--- src/rtl/mem_port_arbiter.sv ---
// -----------------------------------------------------------------------------
// mem_port_arbiter
//
// Shares the single memory port between instruction fetch (IF, requester 0)
// and data memory access (DM, requester 1). A round-robin request/grant FSM
// picks the owner, drives the address/wdata mux select and watches for hung
// transactions, aborting them with a timeout error.
//
// Parameters:
//   TIMEOUT    BUSY cycles without mem_ready before abort (2..255)
//   CNT_WIDTH  wait counter width; must hold TIMEOUT-1
//
// Ports:
//   clk, rst_n           clock (rising edge), asynchronous active-low reset
//   if_req  / dm_req     requests, held by the requester until its done
//   dm_we                DM write(1)/read(0), sampled at grant
//   if_gnt  / dm_gnt     port ownership
//   if_done / dm_done    one-cycle completion pulses
//   mem_sel              port mux select: 0 = IF, 1 = DM
//   mem_valid, mem_we    transaction active / write strobe to memory
//   mem_ready            memory completes the current transaction
//   timeout_err          one-cycle pulse alongside done on abort
// -----------------------------------------------------------------------------
module mem_port_arbiter #(
  parameter int unsigned TIMEOUT   = 16,
  parameter int unsigned CNT_WIDTH = 8
) (
  input  logic clk,
  input  logic rst_n,
  input  logic if_req,
  output logic if_gnt,
  output logic if_done,
  input  logic dm_req,
  input  logic dm_we,
  output logic dm_gnt,
  output logic dm_done,
  output logic mem_sel,
  output logic mem_valid,
  output logic mem_we,
  input  logic mem_ready,
  output logic timeout_err
);

  typedef enum logic [1:0] {
    IDLE    = 2'd0,
    BUSY_IF = 2'd1,
    BUSY_DM = 2'd2
  } state_t;

  localparam logic [CNT_WIDTH-1:0] WAIT_LIMIT = CNT_WIDTH'(TIMEOUT - 1);

  state_t               state;
  state_t               state_nxt;
  logic                 last_gnt;   // 0 = IF served last, 1 = DM served last
  logic [CNT_WIDTH-1:0] wait_cnt;
  logic                 we_lat;
  logic                 sel_q;

  logic busy;
  logic at_limit;
  logic done;
  logic granting;

  assign busy     = (state != IDLE);
  assign at_limit = (wait_cnt == WAIT_LIMIT);
  // mem_ready in the timeout cycle still completes normally.
  assign done     = busy && (mem_ready || at_limit);
  assign granting = (state == IDLE) && (state_nxt != IDLE);

  // Next-state logic.
  // NOTE: every signal assigned here gets a default first, so no path
  // through the block can leave it unassigned and infer a latch.
  always_comb begin
    state_nxt = state;
    unique case (state)
      IDLE: begin
        // On a tie the requester that was not served last wins.
        if (if_req && (!dm_req || last_gnt)) state_nxt = BUSY_IF;
        else if (dm_req)                     state_nxt = BUSY_DM;
      end
      BUSY_IF, BUSY_DM: begin
        // Request drops during BUSY are ignored; only done ends a transaction.
        if (done) state_nxt = IDLE;
      end
      default: state_nxt = IDLE;
    endcase
  end

  // State register and per-transaction bookkeeping.
  // NOTE: sequential state uses non-blocking assignments so every register
  // samples the pre-edge values, independent of statement order.
  always_ff @(posedge clk or negedge rst_n) begin
    if (!rst_n) begin
      state    <= IDLE;
      last_gnt <= 1'b1;
      wait_cnt <= '0;
      we_lat   <= 1'b0;
      sel_q    <= 1'b0;
    end else begin
      state <= state_nxt;
      if (granting) begin
        last_gnt <= (state_nxt == BUSY_DM);
        sel_q    <= (state_nxt == BUSY_DM);
        wait_cnt <= '0;
        // Write intent is frozen at grant; later dm_we changes are ignored.
        we_lat   <= (state_nxt == BUSY_DM) && dm_we;
      end else if (busy && !mem_ready) begin
        wait_cnt <= wait_cnt + CNT_WIDTH'(1);
      end
    end
  end

  // Outputs decode directly from registered state, so reset clears them
  // immediately; mem_sel holds through IDLE.
  assign if_gnt      = (state == BUSY_IF);
  assign dm_gnt      = (state == BUSY_DM);
  assign mem_valid   = busy;
  assign mem_we      = (state == BUSY_DM) && we_lat;
  assign mem_sel     = sel_q;
  assign if_done     = (state == BUSY_IF) && done;
  assign dm_done     = (state == BUSY_DM) && done;
  assign timeout_err = busy && at_limit && !mem_ready;

endmodule

--- config.mk ---
export PLATFORM = asap7
export DESIGN_NAME = mem_port_arbiter
export DESIGN_NICKNAME = d
export VERILOG_FILES = /design/src/rtl/mem_port_arbiter.sv
export SDC_FILE = /design/constraint.sdc
export NUM_CORES = 1
export LEC_CHECK = 0
export BUFFER_PORTS_ARGS = -buffer_cell BUFx2_ASAP7_75t_R
export CORE_MARGIN = 1
export CORE_UTILIZATION = 54
export CORNER = TC
export DETAILED_ROUTE_END_ITERATION = 8
export PLACE_DENSITY = 0.79
export SLEW_MARGIN = 20
export SYNTH_ARGS = -nofsm -noshare
export SYNTH_HDL_FRONTEND = slang
export SYNTH_SLANG_ARGS = --single-unit
--- constraint.sdc ---
# times in ps, capacitances in fF
create_clock -name clk -period 350 [get_ports clk]
set_clock_uncertainty 20 [all_clocks]
set_input_delay 35 -clock clk [delete_from_list [all_inputs] [get_ports clk]]
set_output_delay 35 -clock clk [all_outputs]
set_load 2 [all_outputs]
# After elaboration in Yosys (flattened, before gate mapping)
# Cells that the tools add are included.
[op_classes]
add_sub_neg = 1
n_eq_ne = 4
n_mux = 6
n_reduce_logical = 19
[op_table]
columns = ["op", "count"]
rows = [
  ["$mux 8", 2],
  ["$logic_and 1x1->1", 10],
  ["$add 8x1->8 const B", 1],
  ["$eq 8x4->1 const B", 1],
  ["$mux 2", 3],
  ["$reduce_bool 2->1", 3],
  ["$eq 2x2->1 const B", 2],
  ["$pmux 2 s2", 1],
  ["$eq 2x1->1 const B", 1],
  ["$logic_not 1->1", 2],
  ["$logic_not 2->1", 1],
  ["$logic_or 1x1->1", 2],
  ["$reduce_or 2->1", 1],
]
[totals]
regBits = 13
out_inout_bits = 8
wordCells = 35

# Logic depth before layout (Yosys ltp)
# Gate-level depths: netlist of run 1.
[depth]
ltp_word = 8
mapped_depth = 5
ltp_nobuf = 4

# Least setup slack after synthesis of run 1
# No wires, ideal clock.
[synth_path]
path_type = "register to register"
start = "register state[0]"
end = "register wait_cnt[7]"
required_time_ps = 311.5
t_arrival_ps = 240.5
n_path_buf = 1
path_stages_with_launch = 6
setup_slack_ps = 71.0
path_cell_list = "DFFASRHQNx1 AO21x1 BUFx2 OR5x1 XOR2x2 AND2x4"
[synth_via]
elab_chain_cells = 7
word_cells_on_any_way = 15
classes_between = "eq/ne (2); mux (5); reduce/logical (8)"
[synth_lines]
columns = ["item", "line", "text"]
rows = [
  ["start: declaration", "52", "state_t state;"],
  ["start signal: assignment", "100", "state <= state_nxt;"],
  ["$reduce_bool 2->1", "64", "assign busy = (state != IDLE);"],
  ["$logic_and 1x1->1", "67", "assign done = busy && (mem_ready || at_limit);"],
  ["$mux 2", "83", "if (done) state_nxt = IDLE;"],
  ["$pmux 2 s2", "75", "unique case (state)"],
  ["$reduce_bool 2->1", "68", "assign granting = (state == IDLE) && (state_nxt != IDLE);"],
  ["$logic_and 1x1->1", "68", ""],
  ["$mux 8 / $reduce_bool 2->1 (equally long branches)", "--", ""],
  ["end signal: assignment", "108", "wait_cnt <= wait_cnt + CNT_WIDTH'(1);"],
  ["end: declaration", "55", "logic [CNT_WIDTH-1:0] wait_cnt;"],
]
# Parallel ways exist; a longest one is shown, timed or not.
# A chain may end at the register's enable or synchronous reset.

# Worst setup path after layout of run 1
[layout_path]
start = "register wait_cnt[2]"
end = "output port timeout_err"
[layout_via]
elab_chain_cells = 3
[layout_lines]
columns = ["item", "line", "text"]
rows = [
  ["$eq 8x4->1", "65", "assign at_limit = (wait_cnt == WAIT_LIMIT);"],
  ["$logic_and 1x1->1 (2 in a row)", "122", "assign timeout_err = busy && at_limit && !mem_ready;"],
  ["end: declaration", "41", "output logic timeout_err"],
]
# No other way between the ends.

==> flow_metrics.py, run 1 <==
metrics = {
    "run_status": {
        "outcome": "finished, final reports clean",
    },
    "layout": {
        "nets": 106,
        "seqCellArea_um2": 4.928,
        "multi_input_area_um2": 4.593,
        "area_growth_pct": 27.68,
        "fillCellCount": 94,
        "layout-drive-gt1-share": 0.3232,
        "diodes": 0,
    },
    "critical_path": {
        "crit_path_end_kind": "output pin",
        "cp.required_ps": 295,
        "cp_max_fo": 6,
        "critPathTopFamily": "simple AND/OR/NAND/NOR gates",
        "path_cells": "OR4x1 > INVx1 > AND4x1 > BUFx2",
        "critPathKind": "reg -> out",
        "max_stage_delay_ps": 78,
        "critPathLaunchType": "flip-flop",
        "slowest_stage": "DFFASRHQNx1",
        "arrival_ps": 248,
        "r2r_cells": 4,
        "critPathBufInv": 2,
        "cp_num_cells": 4,
        "reg2reg_slack_ps": 63,
    },
    "run": {
        "drv_cap": 0,
    },
    "timing": {
        "fin_crit_ps": 303.1,
        "fin_setup_tns_ps": 0,
        "drv_slew": 0,
        "hold_viol": 0,
        "setup_viol_count_final": 0,
        "hold_ws_ps": 2.931,
        "post-route-period-util": 0.8660,
        "rsz0062_at_grt": "no",
        "slew_headroom": 0.7642,
        "clock.fmax_mhz": 3299,
        "worstMarginPinSlew_ps": 75.47,
    },
    "clocking": {
        "clk_pin_slew_ps": 23,
        "cts_tree": "built",
        "htree_levels": 1,
        "cts_made_buffers": 3,
        "cts_resized": 0,
        "cts_buffer_depth": 2,
        "root_buffer": "BUFx2",
        "cts.sinks": 13,
        "insertion_delay_ps": 41,
    },
    "drt": {
        "drt_first_pass_iters": 2,
        "drc_errors": 0,
        "drt_first_iter_violations": 19,
        "ant_nets": 0,
        "viasPerCell": 5.457,
        "via_count": 704,
        "totalWireLength_um": 163,
        "avgRoutedWirePerCell_um": 1.264,
    },
    "floorplanning": {
        "fp.dieW_um": 6.316,
        "ios": 14,
        "row_count": 15,
        "fp.coreArea_um2": 17.28,
        "dieArea_um2": 39.89,
        "die_h_um": 6.316,
        "start_util": 0.5823,
    },
    "placed_design": {
        "dp_hpwl_um": 122.2,
        "gp_congestion": 0.4696,
        "io_buffers": 13,
    },
    "synth": {
        "synth_area_um2": 10.06,
        "post-synth-top-count-cell": "DFFASRHQNx1",
        "syn_area_per_cell_um2": 0.1479,
        "synth_seq_area_share": 0.4899,
        "synth.top_cells.by_area": "DFFASRHQNx1 (49%), AND3x1 (5.2%), AO21x1 (4.3%)",
        "ys_warn_count": 1,
        "yosys.area.top_type": "DFFASRHQNx1",
        "synth_cell_type_count": 22,
        "ys.flop_type": "DFFASRHQNx1",
        "yosys.area.top_type_share": 0.4899,
        "netlist_top_cells_count": "DFFASRHQNx1 (13), INVx1 (8), AND3x1 (6)",
        "synth_cells": 68,
        "async_reset_ff_frac": 1.000,
        "synth-seq-cells": 13,
    },
    "grt": {
        "grtUsagem2": 0.1287,
        "grtUsagem3": 0.09539,
        "top_usage_layer": "M2",
        "grt_overflow": 0,
        "grt_use_total": 0.05535,
        "use_m4": 0.02474,
        "first_global_vias": 675,
        "grt_max_degree": 14,
        "grt_first_pass_wirelength_um": 285,
    },
    "pwr": {
        "power_per_cell_area_nw_per_um2": 11960,
        "ir_worst_vdd_mv": 4.079,
        "p_leak_uw": 0.008216,
    },
    "hold_path": {
        "worstHoldPathType": "in -> async",
    },
}
-- layout make-up --
| class | instances | area share |
|---|---|---|
| Sequential cell | 13 | 0.3837 |
| Multi-Input combinational cell | 44 | 0.3575 |
| Timing Repair Buffer | 17 | 0.09648 |
| Tap cell | 30 | 0.06810 |
| Tie cell | 13 | 0.04427 |
| Inverter | 8 | 0.02724 |
| Clock buffer | 4 | 0.02270 |
-- registers in the layout, summed over array words and instances, names as in the netlist --
register / cells
state: 2
we_lat: 1
wait_cnt: 8
last_gnt: 1
mem_sel: 1
-- path summary, 6_finish.rpt --
kind,endpoint,startpoint
min reg2reg,we_lat,we_lat
min in group clk,state[0],if_req
min,we_lat,rst_n
max in group asynchronous,last_gnt,rst_n
max,timeout_err,wait_cnt[2]
max reg2reg,wait_cnt[7],wait_cnt[0]
-- repair_timing --
action                                 CTS  global route
endpoints found under the hold margin   15             0
hold buffers                             4             0
setup endpoints to repair                0             0
setup buffers                            0             0
-- metrics by stage --
| step | worst slack, ps | util | area, um^2 | power [uW] | std cells |
|---|---|---|---|---|---|
| floorplan | 70.95 | - | 10.59 | 114.1 | 80 |
| global placement | 71.60 | 0.7097 | 12.26 | 128.4 | 121 |
| detailed placement | 67.83 | 0.7097 | 12.26 | 129.3 | 121 |
| CTS | 45.85 | 0.7435 | 12.85 | 154.9 | 129 |
| global route | 38.15 | 0.7435 | 12.85 | 160.8 | 129 |
| finish | 46.90 | 0.7435 | 12.85 | 153.6 | 129 |
-- routing by layer --
layer  up-vias  routed length, um
M6           0                  0
M3          43                 74
M1         279                  -
M7           -                  0
M4          12                 15
M2         370                 64
M5           0                  9
-- cells in the final DEF (no fill, tap or decap) --
master / n
TIEHIx1: 13
AND2x2: 4
BUFx2: 21
NOR2x1: 4
NAND2x1: 5
AND4x1: 2
INVx1: 8
OR5x1: 1
AO21x1: 5
AO31x2: 1
OAI21x1: 3
XOR2x2: 2
OA22x2: 1
DFFASRHQNx1: 13
AO22x1: 1
AND2x4: 1
OR3x1: 3
OR4x1: 2
AND3x1: 6
AOI211x1: 1
OR2x2: 1
OA211x2: 1
-- power by group --
group | internal [uW] | total [uW] | switching [uW]
Combinational | 29.7 | 67.3 | 37.6
Sequential | 49.1 | 61.0 | 11.9
Clock | 11.6 | 25.3 | 13.7
Total | 90.4 | 154 | 63.2
-- cell families after synthesis --
group,share of synthesized area
AO/OA/AOI/OAI,0.1580
XOR/XNOR,0.03188
buffers and inverters,0.04928
flip-flops,0.4899
other,0.004348
AND/OR/NAND/NOR,0.2667
-- tightest hold or removal path, stage by stage --
cell and delay [ps]:
BUFx2 13, BUFx2 15, BUFx2 35
(Power assumes the default switching activity.)
==> run 2, diff against run 1 <==
- CTS_BUF_LIST: default -> BUFx16f_ASAP7_75t_R
==> run 2 against run 1 <==
Clock power grew to 3.1 times the previous value; register-to-register slack is essentially flat; critical path depth is the same; fmax grew 3.2%; utilization grew 2.9 points; sequential power grew 1%; die area is the same; routed wire length grew 6.1%; sequential share of layout area shrank 1.4 points; setup slack gained 9.3 ps; combinational power is essentially flat; largest cell class unchanged.
==> flow_metrics.py, run 2 (synthesized netlist as in run 1, its figures left out) <==
metrics = {
    "run_status": {
        "outcome": "finished, final reports clean",
    },
    "clocking": {
        "cts_buffer_depth": 2,
        "hold_buffers": 1,
        "insertion_delay_ps": 35,
        "root_buffer": "BUFx16f",
        "cts_made_buffers": 3,
        "clk_pin_slew_ps": 8,
        "cts.sinks": 13,
        "cts_setup_buffers": 0,
        "cts_tree": "built",
        "htree_levels": 1,
        "cts_resized": 0,
    },
    "pwr": {
        "switching_share": 0.3331,
        "internal_power_uw": 138.6,
        "power_per_cell_area_nw_per_um2": 15580,
        "ir_worst_vdd_mv": 5.521,
        "p_clk_frac": 0.377,
        "p_leak_uw": 0.009299,
        "switchingPower_uw": 69.22,
        "p_total_uw": 207.8,
        "power.share.combinational": 0.325,
        "p_seq_frac": 0.298,
    },
    "layout": {
        "reg.largest.list": "wait_cnt: 8 flops, state: 2 flops",
        "diodes": 0,
        "layout_common_cells": "BUFx2 (14), DFFASRHQNx1 (13), TIEHIx1 (13)",
        "largest_reg_flops": 8,
        "nets": 103,
        "stdcell_count": 126,
        "layout-drive-gt1-share": 0.2917,
        "fillCellCount": 86,
        "area_growth_pct": 32.61,
        "layout_commonest_cell": "BUFx2",
        "top_register": "wait_cnt",
        "fin_util": 0.7722,
    },
    "critical_path": {
        "critPathBufInv": 2,
        "critPathTopFamily": "simple AND/OR/NAND/NOR gates",
        "crit_start": "wait_cnt[0]",
        "path_cells": "OR4x1 > INVx1 > AND4x1 > BUFx2",
        "critPathLaunchType": "flip-flop",
        "cp_max_fo": 6,
        "r2r_cells": 4,
        "arrival_ps": 239,
        "crit_path_end_kind": "output pin",
        "critPathKind": "reg -> out",
        "reg2reg_slack_ps": 64,
        "cp_num_cells": 4,
        "max_stage_delay_ps": 74,
        "slowest_stage": "DFFASRHQNx1",
        "cp.required_ps": 295,
        "r2r_start": "wait_cnt[0]",
        "r2r-end": "wait_cnt[7]",
    },
    "floorplanning": {
        "dieArea_um2": 39.89,
        "fp.coreArea_um2": 17.28,
        "row_count": 15,
        "ios": 14,
        "fp.dieW_um": 6.316,
        "die_h_um": 6.316,
        "start_util": 0.5823,
    },
    "timing": {
        "setup_slack_ps": 56.24,
        "clock.fmax_mhz": 3404,
        "drv_slew": 0,
        "setup_viol_count_final": 0,
        "rsz0062_at_grt": "no",
        "worstMarginPinSlew_ps": 78.77,
        "hold_viol": 0,
        "post-route-period-util": 0.8393,
        "fin_setup_tns_ps": 0,
        "slew_headroom": 0.7539,
        "fin_crit_ps": 293.8,
    },
    "drt": {
        "via_count": 692,
        "drt_first_iter_violations": 14,
        "avgRoutedWirePerCell_um": 1.373,
        "totalWireLength_um": 173,
        "viasPerCell": 5.492,
        "drc_errors": 0,
        "ant_nets": 0,
        "drt_first_pass_iters": 3,
    },
    "placed_design": {
        "dp_hpwl_um": 122.2,
        "io_buffers": 13,
        "dp_slack_ps": 67.83,
        "dpl.cell_count": 121,
        "gp_congestion": 0.4696,
    },
    "grt": {
        "grt_first_pass_wirelength_um": 303,
        "grt_use_total": 0.05823,
        "grt_overflow": 0,
        "first_global_vias": 705,
        "grt_max_degree": 14,
    },
    "run": {
        "drv_cap": 0,
    },
    "hold_path": {
        "worstHoldPathType": "in -> async",
    },
}
-- run 2: cell count changes in the layout (fill, tap and decap cells not counted), sizes merged --
cell,change
BUF,-4
INV,+1
-- run 2: worst max path at each step --
stage,to,slack [ps]
floorplan,wait_cnt[7],71
global placement,wait_cnt[7],72
detailed placement,wait_cnt[7],68
CTS,timeout_err,57
global route,timeout_err,51
finish,timeout_err,56
-- run 2: power by group through the flow --
stage	combinational [uW]	clock (uW)	sequential, uW
detailed placement	67.0	0	62.3
floorplan	53.0	0	61.1
finish	67.5	78.5	61.9
global route	71.5	80.3	62.8
global placement	66.4	0	62.0
CTS	67.8	79.1	62.0
-- run 2: per-stage QoR --
stage          hold slack [ps]  area, um^2
3_3_place_gp             22.03       12.26
6_report                0.2748       13.34
4_1_cts                  1.640       13.34
5_1_grt                  1.888       13.34
2_1_floorplan           -11.67       10.59
3_5_place_dp             22.53       12.26
-- run 2: area by class of cell --
| class | count | area, um^2 | share of cell area |
|---|---|---|---|
| tie cells | 13 | 0.5686 | 0.04262 |
| multi-input cells | 44 | 4.593 | 0.3443 |
| repair buffers | 14 | 1.021 | 0.07650 |
| flip-flops and latches | 13 | 4.928 | 0.3694 |
| clock inverters | 1 | 0.04374 | 0.003279 |
| well taps | 30 | 0.8748 | 0.06557 |
| inverters | 8 | 0.3499 | 0.02623 |
| clock buffers | 3 | 0.9623 | 0.07213 |
-- run 2: layer usage --
| metal | up-vias | wire length, um | GRT usage |
|---|---|---|---|
| M1 | 273 | - | - |
| M2 | 368 | 60 | 0.1211 |
| M3 | 41 | 88 | 0.1134 |
| M4 | 10 | 15 | 0.02268 |
| M5 | 0 | 9 | 0.02950 |
| M6 | 0 | 0 | 0 |
| M7 | - | 0 | 0 |
-- run 2: worst register-to-register path: cells and delay by family, from the launching register on --
family / cells / stage delay (ps)
xor gates and xnor gates: 1 / 38
DFF: 1 / 74
and+or+nand+nor: 3 / 136
==> run 3, diff against run 2 <==
- ABC_AREA: default -> 1
- CORE_UTILIZATION: 54 -> 55
- clock period: 350 -> 290 ps (I/O delays scaled with it)
==> run 3 against run 2 <==
Register-to-register slack worse by 44 ps; cell area is 17% higher; utilization is 2.5 points higher; synthesized cell count is 21% higher; power is 41% higher; die area is 8.1% higher; global-route usage is 0.52 points higher; first-iteration DRC count is 36% lower; worst hold slack better by 9.9 ps; via count is 13% higher; combinational power is 73% higher; critical path type unchanged; critical endpoint is now dm_done; largest power group is now combinational cells.
==> flow_metrics.py, run 3 <==
metrics = {
    "pwr": {
        "power_per_cell_area_nw_per_um2": 18820,
        "switchingPower_uw": 110.1,
        "p_clk_frac": 0.329,
        "switching_share": 0.3748,
        "p_leak_uw": 0.01158,
        "power.share.combinational": 0.398,
        "internal_power_uw": 183.7,
        "p_seq_frac": 0.273,
        "ir_worst_vdd_mv": 5.088,
    },
    "clocking": {
        "insertion_delay_ps": 36,
        "clk_pin_slew_ps": 9,
        "htree_levels": 1,
        "cts_tree": "built",
        "root_buffer": "BUFx16f",
        "cts_buffer_depth": 2,
        "cts_made_buffers": 3,
        "cts.sinks": 13,
    },
    "critical_path": {
        "path_cells": "NAND2x1 > NOR2x1 > AOI21x1 > INVx1 > AND2x2 > BUFx2",
        "crit_path_end_kind": "output pin",
        "arrival_ps": 231,
        "critPathBufInv": 2,
        "critPathKind": "reg -> out",
        "max_stage_delay_ps": 69,
        "cp_num_cells": 6,
        "slowest_stage": "DFFASRHQNx1",
        "cp.required_ps": 241,
        "critPathLaunchType": "flip-flop",
        "cp_max_fo": 3,
        "r2r_cells": 7,
        "critPathTopFamily": "flip-flops",
    },
    "drt": {
        "drt_first_iter_violations": 9,
        "avgRoutedWirePerCell_um": 1.276,
        "via_count": 783,
        "drt_first_pass_iters": 2,
        "viasPerCell": 5.151,
        "drc_errors": 0,
        "totalWireLength_um": 194,
        "ant_nets": 0,
    },
    "timing": {
        "hold_viol": 0,
        "fin_setup_tns_ps": 0,
        "slew_headroom": 0.8031,
        "clock.fmax_mhz": 3573,
        "setup_viol_count_final": 0,
        "drv_slew": 0,
        "post-route-period-util": 0.9652,
        "worstMarginPinSlew_ps": 63.02,
        "rsz0062_at_grt": "no",
        "fin_crit_ps": 279.9,
    },
    "layout": {
        "nets": 127,
        "area_growth_pct": 36.09,
        "diodes": 0,
        "design_area_um2": 15.62,
        "reg.largest.list": "wait_cnt: 8 flops, state: 2 flops",
        "top_register": "wait_cnt",
        "layout-drive-gt1-share": 0.3167,
        "largest_reg_flops": 8,
        "layout_commonest_cell": "BUFx2",
        "fillCellCount": 96,
        "layout_common_cells": "BUFx2 (18), NOR2x1 (15), INVx1 (14)",
    },
    "synth": {
        "syn_area_per_cell_um2": 0.1399,
        "netlist_top_cells_count": "NOR2x1 (15), INVx1 (14), DFFASRHQNx1 (13)",
        "synth_cells": 82,
        "post-synth-top-count-cell": "NOR2x1",
        "synth.top_cells.by_area": "DFFASRHQNx1 (43%), NOR2x1 (11%), AOI21x1 (6.1%)",
        "ys_warn_count": 1,
        "synth_cell_type_count": 18,
        "synth-seq-cells": 13,
        "synth_seq_area_share": 0.4295,
        "synth_area_um2": 11.47,
        "ys.flop_type": "DFFASRHQNx1",
        "yosys.area.top_type": "DFFASRHQNx1",
        "yosys.area.top_type_share": 0.4295,
        "async_reset_ff_frac": 1.000,
    },
    "placed_design": {
        "dpl_cell_area_um2": 14.00,
        "dp_hpwl_um": 151.7,
        "io_buffers": 13,
        "gp_congestion": 0.5264,
    },
    "floorplanning": {
        "start_util": 0.5855,
        "fp.dieW_um": 6.567,
        "die_h_um": 6.567,
        "fp.coreArea_um2": 19.60,
        "row_count": 16,
        "ios": 14,
        "dieArea_um2": 43.13,
    },
    "run": {
        "drv_cap": 0,
    },
    "grt": {
        "grt_use_total": 0.06347,
        "grt_max_degree": 13,
        "first_global_vias": 803,
        "grt_overflow": 0,
        "grt_first_pass_wirelength_um": 335,
    },
    "run_status": {
        "outcome": "finished, final reports clean",
    },
    "hold_path": {
        "worstHoldPathType": "in -> async",
    },
}
[run 3: changes by cell type after synthesis, sizes merged, moves of 3 or more]
cell   before  now
NAND3       0    3
OR3         3    0
NOR2        4   15
AND3        6    2
AOI21       0    6
INV         8   14
[run 3: timing repair]
action | CTS | global route
hold endpoints to repair | 14 | 0
setup buffers | 0 | 2
hold buffers | 5 | 0
endpoints found under the setup margin | 0 | 10
resized for setup | 0 | 0
[run 3: cell type report]
cell class	instances	area, um^2	area share
sequential	13	4.928	0.3156
clock inverter	1	0.05832	0.003735
timing repair buffer	23	1.808	0.1158
tie	13	0.5686	0.03641
multi-input combinational	53	5.745	0.3679
clock buffer	3	0.9623	0.06162
tap	32	0.9331	0.05976
inverter	14	0.6124	0.03922
[run 3: tightest hold or removal path: cells and delay by family]
family	cells	cell delay (ps)
buffers and inverters	4	62
[run 3: power groups by stage]
stage          clock (uW)  sequential, uW  combinational, uW
2_1_floorplan           0            79.3               90.0
3_3_place_gp            0            80.6                107
3_5_place_dp            0            81.0                108
4_1_cts              97.5            80.5                110
5_1_grt              99.7            81.6                122
6_report             96.7            80.3                117
[run 3: layer usage]
layer | track usage | wire length [um] | up-vias
M2 | 0.1300 | 67 | 415
M1 | - | - | 316
M3 | 0.1320 | 104 | 36
M6 | 0 | 0 | 0
M5 | 0.03043 | 8 | 0
M7 | 0 | 0 | -
M4 | 0.01782 | 13 | 16
[run 3: cell families (layout without fill, tap and decap cells)]
kind of cell,count (synthesis),count (layout),share of synthesized area
simple gates,34,34,0.2948
compound gates,15,15,0.1499
buf+inv,15,41,0.06607
flops,13,13,0.4295
xor+xnor,4,4,0.05591
other cells,1,13,0.003812
[run 3: per-stage QoR]
stage | utilization | hold slack (ps) | power (uW) | cells | worst slack (ps)
2_1_floorplan | - | -17.67 | 169.4 | 94 | 22.04
3_3_place_gp | 0.7143 | 15.91 | 187.6 | 141 | 11.65
3_5_place_dp | 0.7143 | 15.91 | 189.1 | 141 | 5.779
4_1_cts | 0.7850 | 10.35 | 287.7 | 150 | 2.086
5_1_grt | 0.7969 | 11.49 | 303.8 | 152 | 2.756
6_report | 0.7969 | 10.13 | 293.9 | 152 | 10.08
[run 3: final timing paths]
kind	to	from	slack [ps]
max	dm_done	wait_cnt[7]	10
min	last_gnt	rst_n	10
max reg2reg	wait_cnt[7]	state[0]	20
min reg2reg	last_gnt	last_gnt	37
max in group asynchronous	wait_cnt[7]	rst_n	191
min in group clk	state[0]	if_req	14
